## src/rtl/data_bus_arbiter.sv

```systemverilog
// data_bus_arbiter: one-owner-at-a-time data bus grants with priority/round-robin arbitration, turnaround cycle and hold timeout.
module data_bus_arbiter #(
  parameter int NUM_REQ = 4,
  parameter int ID_WIDTH = 2,
  parameter int PRIORITY_REQ = 0,
  parameter int MAX_HOLD = 8,
  parameter int CNT_WIDTH = 4
) (
  input  logic                 clk,
  input  logic                 reset,
  input  logic [NUM_REQ-1:0]   req,
  input  logic [NUM_REQ-1:0]   release_req,
  output logic [NUM_REQ-1:0]   grant,
  output logic                 grant_valid,
  output logic [ID_WIDTH-1:0]  grant_id,
  output logic [CNT_WIDTH-1:0] hold_count,
  output logic                 timeout,
  output logic [1:0]           state_output
);
  typedef enum logic [1:0] {IDLE = 2'd0, GRANT = 2'd1, TURN = 2'd2} state_t;
  localparam logic [NUM_REQ-1:0] PRI_MASK = NUM_REQ'(1) << PRIORITY_REQ;
  state_t state;
  logic [ID_WIDTH-1:0] last_owner, win;
  logic skip, own_req, own_rel, at_max;
  assign state_output = state;
  assign own_req = |(req & grant);
  assign own_rel = |(release_req & grant);
  assign at_max = hold_count == CNT_WIDTH'(MAX_HOLD);
  // Descending scan so the nearest requester after last_owner is assigned last and wins.
  always_comb begin
    skip = last_owner == ID_WIDTH'(PRIORITY_REQ) && |(req & ~PRI_MASK);
    win = ID_WIDTH'(PRIORITY_REQ);
    if (!req[PRIORITY_REQ] || skip) begin
      win = '0;
      for (int k = NUM_REQ; k >= 1; k--)
        if ((req & (NUM_REQ'(1) << ((int'(last_owner) + k) % NUM_REQ))) != '0)
          win = ID_WIDTH'((int'(last_owner) + k) % NUM_REQ);
    end
  end
  always_ff @(posedge clk or posedge reset) begin
    if (reset) begin
      state       <= IDLE;
      grant       <= '0;
      grant_valid <= 1'b0;
      grant_id    <= '0;
      hold_count  <= '0;
      timeout     <= 1'b0;
      last_owner  <= ID_WIDTH'(NUM_REQ - 1);
    end else begin
      case (state)
        IDLE, TURN: begin
          timeout <= 1'b0;
          if (|req) begin
            state       <= GRANT;
            grant       <= NUM_REQ'(1) << win;
            grant_valid <= 1'b1;
            grant_id    <= win;
            hold_count  <= CNT_WIDTH'(1);
            last_owner  <= win;
          end else begin
            state <= IDLE;
          end
        end
        GRANT: begin
          if (own_rel || !own_req || at_max) begin
            state       <= TURN;
            grant       <= '0;
            grant_valid <= 1'b0;
            grant_id    <= '0;
            hold_count  <= '0;
            timeout     <= !own_rel && own_req;
          end else begin
            hold_count <= hold_count + CNT_WIDTH'(1);
          end
        end
        default: begin
          state       <= IDLE;
          grant       <= '0;
          grant_valid <= 1'b0;
          grant_id    <= '0;
          hold_count  <= '0;
          timeout     <= 1'b0;
        end
      endcase
    end
  end
endmodule

```

## config.mk

```make
export PLATFORM = asap7
export DESIGN_NAME = data_bus_arbiter
export DESIGN_NICKNAME = d
export VERILOG_FILES = /design/src/rtl/data_bus_arbiter.sv
export SDC_FILE = /design/constraint.sdc
export NUM_CORES = 1
export LEC_CHECK = 0
export BUFFER_PORTS_ARGS = -buffer_cell BUFx3_ASAP7_75t_R
export CAP_MARGIN = 20
export CORE_UTILIZATION = 50
export CORNER = TC
export DETAILED_ROUTE_END_ITERATION = 12
export GPL_TIMING_DRIVEN = 0
export MAX_ROUTING_LAYER = M5
export PLACE_DENSITY = 0.82
export REMOVE_ABC_BUFFERS = 1
export SLEW_MARGIN = 15
export SYNTH_ARGS = -nofsm -noshare
export SYNTH_HDL_FRONTEND = slang
export SYNTH_SLANG_ARGS = --single-unit
```

## constraint.sdc

```tcl
# times in ps, capacitances in fF
create_clock -name clk -period 340 [get_ports clk]
set_input_delay 51 -clock clk [delete_from_list [all_inputs] [get_ports clk]]
set_output_delay 51 -clock clk [all_outputs]
set_load 0.5 [all_outputs]
```

**Word-level counts from Yosys, hierarchy flattened**

Index checks and enable logic that the tools add are counted.
W data, S select, Z words.

- Equal/unequal tests: 5
- Multiplexer cells: 22
- Add/subtract/negate cells: 5
- Bitwise operators: 10
- Div/mod/pow operators: 0
- Reductions and logical operators: 25
- Order comparisons: 0
- Shifts and indexed selects: 5
- $mul: 0

Operators by type and width:

| operator | number |
|---|---|
| $shl A1 B32 Y4 const A | 4 |
| $and A4 B4 Y4 | 6 |
| $mux W2 | 8 |
| $mux W4 | 4 |
| $pmux W4 S2 | 2 |
| $reduce_bool A4 Y1 | 4 |
| $reduce_or A4 Y1 | 3 |
| $reduce_or A2 Y1 | 5 |
| $pmux W2 S2 | 2 |
| $mux W1 | 5 |
| $add A2 B1 Y2 const B | 2 |
| $add A2 B2 Y2 const B | 2 |
| $add A4 B1 Y4 const B | 1 |
| $and A1 B1 Y1 const A | 4 |
| $eq A4 B4 Y1 const B | 1 |
| $logic_not A2 Y1 | 2 |
| $ne A2 B2 Y1 const B | 2 |
| $reduce_and A2 Y1 | 2 |
| $shl A1 B2 Y4 const A | 1 |
| $logic_not A1 Y1 | 3 |
| $logic_or A1 B1 Y1 | 3 |
| $reduce_or A3 Y1 | 1 |
| $eq A2 B1 Y1 const B | 1 |
| $eq A2 B2 Y1 const B | 1 |
| other kinds (2) | 3 |

- Output and inout bits: 14
- Memories kept: 0
- Memory bits (writable): 0
- Memory bits (read-only): 0
- Input bits: 10
- Register bits after elaboration: 16
- Word-level logic and storage cells: 79
- Latch bits: 0

**Logic depth before layout (Yosys ltp)**

Gate-level depths: netlist of the first run.

- Depth in word-level cells: 14
- Depth in mapped cells: 6
- Mapped depth without buffers: 5

**Worst setup path after synthesis of the first run**

No wires, ideal clock.

- Kind: reg2reg
- Start: register grant[3]
- End: register grant[1]
- Buffers on the path: 0
- Library setup time: 21.6 ps
- Setup slack: 118.9 ps
- Period minus slack after synthesis: 221.1 ps
- Arrival: 199.5 ps
- Data required time: 318.4 ps
- Cell stages (with the launch flop): 6
- Cells stage by stage: DFFASRHQNx1 > INVx2 > AO222x2 > AOI21x1 > AO21x2 > AO32x1

- Longest elaborated chain between the ends: 7
- Elaborated cells between the ends (all ways): 9
- Those cells by class: eq/ne: 1; bitwise: 2; reduce/logical: 6

RTL lines:

| what | RTL line | text |
|---|---|---|
| start, declared | 13 | `output logic [NUM_REQ-1:0] grant,` |
| start signal, assigned | 55 | `grant <= NUM_REQ'(1) << win;` |
| $and A4 B4 Y4 | 26 | `assign own_req = \|(req & grant);` |
| $reduce_or A4 Y1 | 26 |  |
| $logic_not A1 Y1 | 65 | `if (own_rel \|\| !own_req \|\| at_max) begin` |
| $logic_or A1 B1 Y1 (*) (2 in a row) | 65 |  |
| $ne A2 B2 Y1 (no source line) (*) | n/a |  |
| $reduce_and A2 Y1 (no source line) (*) | n/a |  |

Mark *: on every way between the ends. The rest lies on a longest branch, timed or not.
A chain may end at the register's enable or synchronous reset.

**Final worst setup path of the first run**

- Start: register state[0], in the netlist state_output[0]
- End: register grant[0]

- Longest elaborated chain between the ends: 4
- Elaborated cells between the ends (all ways): 8
- Those cells by class: eq/ne: 4; mux: 1; reduce/logical: 3

RTL lines:

| what | RTL line | text |
|---|---|---|
| start, declared | 22 | `state_t state;` |
| start signal, assigned | 42 | `state <= IDLE;` |
| start signal, assigned | 54 | `state <= GRANT;` |
| start signal, assigned | 61 | `state <= IDLE;` |
| $eq A2 B2 Y1 / $logic_not A2 Y1 (equally long branches) | 50 | `case (state)` |
| $reduce_or A2 Y1 | 50 |  |
| $ne A2 B2 Y1 (no source line) | n/a |  |
| $reduce_and A2 Y1 (no source line) | n/a |  |

Several ways; a longest one is shown, not always the timed one.

==> results of run 1 <==
-- per-layer routing --
metal,vias to the layer above,wire [um],global-route usage
M1,367,-,-
M2,519,87,0.124
M3,48,119,0.123
M4,22,14,0.0236
M5,0,15,0.0362
M6,0,0,-
M7,-,0,-
-- cell type report --
type | count | area, sq um | share of cell area
well taps | 36 | 1.05 | 0.0640
multi-input cells | 48 | 5.26 | 0.321
inverters | 22 | 1.09 | 0.0667
flip-flops and latches | 16 | 6.07 | 0.370
tie cells | 16 | 0.700 | 0.0427
clock buffers | 3 | 0.219 | 0.0133
repair buffers | 23 | 2.01 | 0.123
-- stage by stage --
stage,cell area [sq um],util,setup WS (ps)
floorplan,13.1,-,106
global placement,16.2,0.670,93.0
detailed placement,16.2,0.670,93.0
CTS,16.4,0.679,91.2
global route,16.4,0.679,83.5
finish,16.4,0.679,90.5
-- placed cells by master (no fill, tap or decap), types with 3 or more instances in the layout --
master / n
AO22x1: 4
AO21x1: 6
AND3x1: 3
OR3x1: 3
TIEHIx1: 16
OA211x2: 3
BUFx3: 23
INVx1: 15
BUFx2: 3
AND2x2: 3
DFFASRHQNx1: 16
OA21x2: 3
INVx2: 6
NOR2x1: 4
-- registers in the layout, indices dropped and copies added, names as in the netlist --
signal / count
grant: 4
hold_count: 4
grant_id: 2
last_owner: 2
state_output: 2
grant_valid: 1
timeout: 1
-- path summary, 6_finish.rpt --
path	start	end	slack [ps]	depth (start not counted)
setup / recovery	state_output[0]$_DFFE_PP0P_	grant[0]$_DFFE_PP0P_	90	5
hold / removal	reset	hold_count[1]$_DFFE_PP0P_	33	2
setup reg to reg	state_output[0]$_DFFE_PP0P_	grant[0]$_DFFE_PP0P_	90	5
hold reg to reg	state_output[1]$_DFFE_PP0P_	state_output[1]$_DFFE_PP0P_	70	2
max in group asynchronous	reset	last_owner[1]$_DFFE_PP1P_	244	2
min in group clk	req[2]	grant[3]$_DFFE_PP0P_	57	3
-- kinds of logic after synthesis --
kind of cell,after synthesis,synth area share
simple gates,20,0.148
compound gates,27,0.259
flops,16,0.481
fa+ha+maj,1,0.0104
buf+inv,23,0.0983
other cells,1,0.00347
-- power by group through the flow --
stage | Clock (mW) | Combinational, mW | Sequential (mW)
3_5_place_dp | 0 | 0.119 | 0.0929
4_1_cts | 0.0256 | 0.119 | 0.0913
6_report | 0.0253 | 0.118 | 0.0912
5_1_grt | 0.0278 | 0.124 | 0.0929
2_1_floorplan | 0 | 0.0818 | 0.0904
3_3_place_gp | 0 | 0.117 | 0.0921
==> results_dict.tcl, run 1 <==
set metrics [dict create \
    finClkSkew_ps 3.04 \
    p_int_uw 143 \
    tightest_slew_ps 135 \
    yosys_warnings 1 \
    grt_pass1_vias 928 \
    min_path_type "in2async" \
    cp_max_fo 8 \
    dr.pass1.iters 2 \
    first_iter_violations 6 \
    cts_htree_levels 1 \
    ys_seq_area_frac 0.481 \
    pin_count 24 \
    synth_top_area_share 0.481 \
    coreArea_sq_um 24.1 \
    clk_path_buf_depth 2 \
    switching_share 0.392 \
    die_h_um 7.02 \
    vias 956 \
    area_growth_syn_to_layout_pct 30.1 \
    synth_commonest_cells "DFFASRHQNx1, INVx1, AO21x1, INVx2" \
    placedCellCount 161 \
    critPathLaunchType "flop" \
    hold_buffers 0 \
    cts_root_buf "BUFx2" \
    synth-main-ff-cell "DFFASRHQNx1" \
    async_flop_share 1.00 \
    totalNegativeSetupSlack_ps 0 \
    ir_drop_v 0.00635 \
    cts_buffers 3 \
    clk_pin_slew_ps 26 \
    rsz0062_at_grt "no" \
    max_slew_margin 0.577 \
    clock_latency_ps 43 \
    syn_inst 88 \
    leakagePower_nw 11.4 \
    dieArea_sq_um 49.3 \
    final_antenna_net_count 0 \
    n_fill_cell 134 \
    critical_path.top_delay_family "compound AO/OA/AOI/OAI gates" \
    antennaDiodeCount 0 \
    yosysMostFrequentCell "DFFASRHQNx1" \
    drive_gt1_frac 0.359 \
    crit_slowest_cell "DFFASRHQNx1" \
    final-hold-violation-count 0 \
    rows 18 \
    cap_viol_max_count 0 \
    cp.required_ps 382 \
    routed_wl_um 236 \
    cpPeakStageDelay_ps 93 \
    drc_errors 0 \
    nNetsFinal 140 \
    overflow 0 \
    whs_ps 33.1 \
    period_share 0.734 \
    cts_setup_buffers 0 \
    die_w_um 7.02 \
    fin_total_pwr_uw 235 \
    cts_tree "done" \
    synth-seq-cells 16 \
    grt_max_degree 17 \
    power_frac_seq 0.389 \
    hpwl_um 193 \
    combPwrFrac 0.503 \
    syn_avg_cell_area_sq_um 0.143 \
    end_kind "flop" \
    path_cells "INVx4, OA211x2, AND2x4, AO21x2, AO32x1" \
    cts_resized 0 \
    critPathBufInv 1 \
    worstSetupPathType "reg2reg" \
    max_clock_freq_mhz 4010 \
    final-setup-viol-count 0 \
    maxSlewViolCount 0 \
    status "finished, final reports clean" \
    syn-cell-area_sq_um 12.6 \
    synth_area_leaders "DFFASRHQNx1, INVx1, AO21x1" \
    wl_per_cell_um 1.44 \
    routed_via_density 5.83 \
    critPathArrivalTime_ps 291 \
    initial_core_util 0.522 \
    gp_congestion 0.528 \
    clock-sinks 16 \
    p_sw_uw 92.0 \
    p_clk_frac 0.108 \
    grt_first_pass_wirelength_um 391 \
    grt_usage 0.0813 \
    synth_cell_types 27 \
    io_buffers 23 \
    stdcell_count 164 \
    power_density_nw_per_um2 14300 \
    finalCriticalPeriod_ps 250 \
    synth_top_area_cell "DFFASRHQNx1" \
]
(Power assumes the default switching activity.)
==> run 2: changes to the inputs <==
- ABC_AREA: not set -> 1
- clock period: 340 -> 220 ps (I/O delays scaled with it)
==> run 2 against run 1 <==
  * The run now ends with negative setup slack unresolved
  * Register-to-register slack worse by 160 ps
  * Combinational power grew to 4.8 times the previous value
  * Sequential share of layout area is 14 points lower
  * Setup slack worse by 160 ps
  * Clock power is 57% higher
  * Synthesized cell count is 67% higher
  * Core utilization is 4.9 points higher
  * Critical path type unchanged
==> results_dict.tcl, run 2 <==
set metrics [dict create \
    n_fill_cell 162 \
    synth_commonest_cells "INVx1, NAND2x1, OAI21x1, DFFASRHQNx1, NOR2x1" \
    die_w_um 8.28 \
    yosysMostFrequentCell "INVx1" \
    overflow 0 \
    finalCriticalPeriod_ps 289 \
    worstSetupPathType "reg2reg" \
    first_iter_violations 4 \
    vias 1467 \
    clk_pin_slew_ps 28 \
    cts_root_buf "BUFx2" \
    routed_wl_um 395 \
    io_buffers 23 \
    routed_via_density 5.69 \
    synth_cell_types 30 \
    multi_input_area_sq_um 12.1 \
    fin_total_pwr_uw 747 \
    synth_top_area_share 0.307 \
    drc_errors 0 \
    pin_count 24 \
    final_cell_mix "BUFx3, INVx1, OAI21x1, DFFASRHQNx1, TIEHIx1" \
    hold_buffers 0 \
    reg2reg_to "grant[0]$_DFFE_PP0P_" \
    critPathLaunchType "flop" \
    regToRegStartpoint "last_owner[0]$_DFFE_PP1P_" \
    rsz0062_at_grt "yes" \
    r2r_setup_slack_ps -69 \
    grt_pass1_vias 1486 \
    cts_htree_levels 1 \
    crit_path_end "grant[0]$_DFFE_PP0P_" \
    cts_buffers 3 \
    gp_congestion 0.570 \
    dieArea_sq_um 68.6 \
    finClkSkew_ps 4.25 \
    synth_top_area_cell "DFFASRHQNx1" \
    max_clock_freq_mhz 3460 \
    syn-cell-area_sq_um 19.7 \
    rows 22 \
    final-setup-viol-count 17 \
    nNetsFinal 226 \
    clock-sinks 16 \
    grt_usage 0.0984 \
    tightest_slew_ps 141 \
    cp.required_ps 247 \
    coreArea_sq_um 36.9 \
    die_h_um 8.28 \
    grt_max_degree 17 \
    area_growth_syn_to_layout_pct 36.2 \
    maxSlewViolCount 0 \
    initial_core_util 0.535 \
    antennaDiodeCount 0 \
    synth_area_leaders "DFFASRHQNx1, OAI21x1, NAND2x1" \
    clock_latency_ps 44 \
    wl_per_cell_um 1.53 \
    cp_max_fo 5 \
    worstRegToRegCells 10 \
    syn_avg_cell_area_sq_um 0.134 \
    critPathArrivalTime_ps 316 \
    period_share 1.31 \
    largest_registers "grant: 4 flops, hold_count: 4 flops" \
    violations "negative setup slack" \
    final-hold-violation-count 0 \
    ir_drop_v 0.00856 \
    hpwl_um 277 \
    power_density_nw_per_um2 27800 \
    whs_ps 15.9 \
    status "complete, but fails checks" \
    end_kind "flop" \
    cap_viol_max_count 0 \
    regArea_sq_um 6.07 \
    grt_first_pass_wirelength_um 655 \
    setup_ws_ps -69.2 \
    ys_seq_area_frac 0.307 \
    clk_path_buf_depth 2 \
    syn_inst 147 \
    async_flop_share 1.00 \
    final_antenna_net_count 0 \
    drive_gt1_frac 0.449 \
    min_path_type "in2async" \
    critPathLaunch "last_owner[0]$_DFFE_PP1P_" \
    leakagePower_nw 21.2 \
    dr.pass1.iters 4 \
    final_common_cell "BUFx3" \
    synth-seq-cells 16 \
    synth-main-ff-cell "DFFASRHQNx1" \
    max_slew_margin 0.558 \
    yosys_warnings 1 \
    cts_tree "done" \
]
==> run 2: cell count changes after synthesis, sizes merged, moves of 4 or more <==
cell | previous run | this run
OAI21 | 0 | 18
AO21 | 7 | 3
NAND2 | 2 | 22
INV | 22 | 27
NOR2 | 4 | 15
BUF | 1 | 6
NOR3 | 0 | 7
NAND3 | 0 | 7
==> run 2: per-stage QoR <==
step | instances | setup slack (ps) | cell area (sq um) | util | setup TNS [ps]
after global placement | 223 | -141 | 22.6 | 0.613 | -1444
after global routing | 258 | -78.8 | 26.9 | 0.728 | -804
after detailed placement | 223 | -148 | 22.6 | 0.613 | -1506
after floorplan | 156 | -120 | 19.3 | - | -1172
after CTS | 250 | -64.4 | 25.9 | 0.701 | -672
final | 258 | -69.2 | 26.9 | 0.728 | -688
==> run 2: critical path, stage by stage, from the launching register on <==
cell	delay (ps)
DFFASRHQNx1	85
BUFx3	32
NOR2x2	19
NAND2x2	14
NAND2x2	21
NOR2x2	18
OAI21x1	16
OAI21x1	17
NAND2x1	22
INVx2	14
OAI21x1	14
==> run 2: kinds of logic after synthesis <==
logic type,after synthesis,share of synthesized area
buf+inv,33,0.117
flops,16,0.307
simple gates,62,0.361
other cells,1,0.00222
compound gates,34,0.204
xor+xnor,1,0.00813
==> run 2: timing repair <==
action	CTS	global route
setup endpoints to repair	16	16
pin swaps	26	19
gates resized for setup	14	7
setup buffers	24	8
==> run 2: layout make-up <==
| cell class | instances | area share |
|---|---|---|
| clock buffer | 3 | 0.00814 |
| tie | 16 | 0.0260 |
| inverter | 27 | 0.0483 |
| timing repair buffer | 55 | 0.194 |
| sequential | 16 | 0.226 |
| multi-input combinational | 97 | 0.450 |
| tap | 44 | 0.0477 |
==> run 2: worst min path at each step <==
stage | endpoint | depth (start not counted) | startpoint
after floorplan | grant[0]$_DFFE_PP0P_ | 1 | reset
after global placement | grant_valid$_DFFE_PP0P_ | 1 | grant_valid$_DFFE_PP0P_
after detailed placement | grant_valid$_DFFE_PP0P_ | 1 | grant_valid$_DFFE_PP0P_
after CTS | hold_count[3]$_DFFE_PP0P_ | 2 | reset
after global routing | hold_count[3]$_DFFE_PP0P_ | 2 | reset
final | hold_count[3]$_DFFE_PP0P_ | 2 | reset
==> run 2: routing by layer <==
| layer | share of wire | global-route usage | wire, um |
|---|---|---|---|
| M2 | 0.37 | 0.160 | 145 |
| M3 | 0.52 | 0.161 | 206 |
| M4 | 0.071 | 0.0158 | 28 |
| M5 | 0.038 | 0.0288 | 15 |
| M6 | 0 | - | 0 |
| M7 | 0 | - | 0 |
==> run 2: power breakdown <==
group	switching, mW	total [mW]	leakage (nW)	internal [mW]
registers	0.0252	0.136	2.52	0.111
logic	0.305	0.571	18.5	0.266
clock network	0.0256	0.0398	0.205	0.0142
total	0.356	0.747	21.2	0.391
==> run 3: changes to the inputs <==
- GPL_TIMING_DRIVEN: 0 -> not set
==> run 3 against run 2 <==
  * The run still ends with negative setup slack unresolved
  * Hold slack improved by 1.5 ps
  * First-iteration DRC count rose to 2.8 times the previous value
  * Clock power barely moved
  * Sequential power barely moved
  * Register-to-register slack improved by 4 ps
  * Via count rose by 6.1%
==> results_dict.tcl, run 3 (synthesis results as in run 2) <==
set metrics [dict create \
    gp_congestion 0.552 \
    status "complete, but fails checks" \
    dr.pass1.iters 2 \
    cp_max_fo 4 \
    violations "negative setup slack" \
    clock_latency_ps 43 \
    totalNegativeSetupSlack_ps -629 \
    whs_ps 17.4 \
    cp.required_ps 247 \
    die_w_um 8.28 \
    coreArea_sq_um 36.9 \
    routed_via_density 5.77 \
    nNetsFinal 238 \
    final-hold-violation-count 0 \
    hpwl_um 329 \
    leakagePower_nw 22.5 \
    grt_first_pass_wirelength_um 670 \
    initial_core_util 0.535 \
    antennaDiodeCount 0 \
    tightest_slew_ps 142 \
    max_slew_margin 0.556 \
    critPathLaunchType "flop" \
    setup_ws_ps -65.6 \
    pin_count 24 \
    cts_htree_levels 1 \
    overflow 0 \
    finalInstanceArea_sq_um 27.5 \
    min_path_type "in2async" \
    final_antenna_net_count 0 \
    period_share 1.30 \
    drive_gt1_frac 0.434 \
    clk_pin_slew_ps 28 \
    regToRegStartpoint "last_owner[0]$_DFFE_PP1P_" \
    io_buffers 23 \
    grt_usage 0.101 \
    wl_per_cell_um 1.51 \
    die_h_um 8.28 \
    routed_wl_um 407 \
    grt_pass1_vias 1494 \
    cts_buffers 3 \
    max_clock_freq_mhz 3500 \
    final_cell_mix "BUFx3, INVx1, OAI21x1, DFFASRHQNx1, TIEHIx1" \
    fin_total_pwr_uw 748 \
    drc_errors 0 \
    final_common_cell "BUFx3" \
    dieArea_sq_um 68.6 \
    fin_util 0.744 \
    rows 22 \
    worstSetupPathType "reg2reg" \
    maxSlewViolCount 0 \
    ir_drop_v 0.00844 \
    vias 1557 \
    cts_root_buf "BUFx2" \
    power_density_nw_per_um2 27300 \
    placedCellCount 260 \
    end_kind "flop" \
    critPathLaunch "last_owner[0]$_DFFE_PP1P_" \
    clock-sinks 16 \
    largest_registers "grant: 4 flops, hold_count: 4 flops" \
    first_iter_violations 11 \
    area_growth_syn_to_layout_pct 39.2 \
    finClkSkew_ps 3.71 \
    rsz0062_at_grt "yes" \
    stdcell_count 270 \
    finalCriticalPeriod_ps 286 \
    critPathArrivalTime_ps 312 \
    clk_path_buf_depth 2 \
    dpl_cell_area_sq_um 26.0 \
    dp_slack_ps -64.9 \
    grt_max_degree 17 \
    cap_viol_max_count 0 \
    hold_buffers 0 \
    final-setup-viol-count 16 \
    cts_tree "done" \
]
==> run 3: cell type report <==
cell class,count,area [sq um]
Multi-Input combinational cell,97,11.6
Fill cell,165,9.43
Timing Repair Buffer,67,6.33
Sequential cell,16,6.07
Tap cell,44,1.28
Inverter,27,1.25
Tie cell,16,0.700
Clock buffer,3,0.219
==> run 3: layer usage <==
metal | wire (um) | global-route usage | vias to the layer above | part of all wire
M1 | - | - | 609 | -
M2 | 153 | 0.174 | 833 | 0.38
M3 | 207 | 0.161 | 96 | 0.51
M4 | 32 | 0.0189 | 19 | 0.079
M5 | 13 | 0.0211 | 0 | 0.032
M6 | 0 | - | 0 | 0
M7 | 0 | - | - | 0
==> run 3: worst max-delay path, cell delays in order (launching register included) <==
cell and delay (ps):
DFFASRHQNx1 77, BUFx3 29, NOR2x2 18, NAND2x2 16
NAND2x2 16, BUFx3 24, OAI21x1 14, AOI21x1 18
NAND2x1 26, INVx2 14, OAI21x1 14
==> run 3: final timing paths <==
check                                            end  depth (start not counted)  slack, ps
max                             grant[0]$_DFFE_PP0P_                         10        -66
max reg2reg                     grant[0]$_DFFE_PP0P_                         10        -66
min                        hold_count[2]$_DFFE_PP0P_                          2         17
max in group asynchronous  last_owner[0]$_DFFE_PP1P_                          2        139
min reg2reg                  grant_id[0]$_DFFE_PP0P_                          1         57
min in group clk             grant_id[0]$_DFFE_PP0P_                          1         57
==> run 3: repair_timing <==
item	4_1_cts	5_1_grt
setup buffers	4	3
gates resized for setup	7	2
cloned	0	0
hold endpoints to repair	0	0
pin swaps	11	14
setup endpoints to repair	16	16
==> run 3: where the power goes <==
group | switching, mW | internal (mW)
registers | 0.0226 | 0.111
logic | 0.300 | 0.275
clock network | 0.0255 | 0.0142
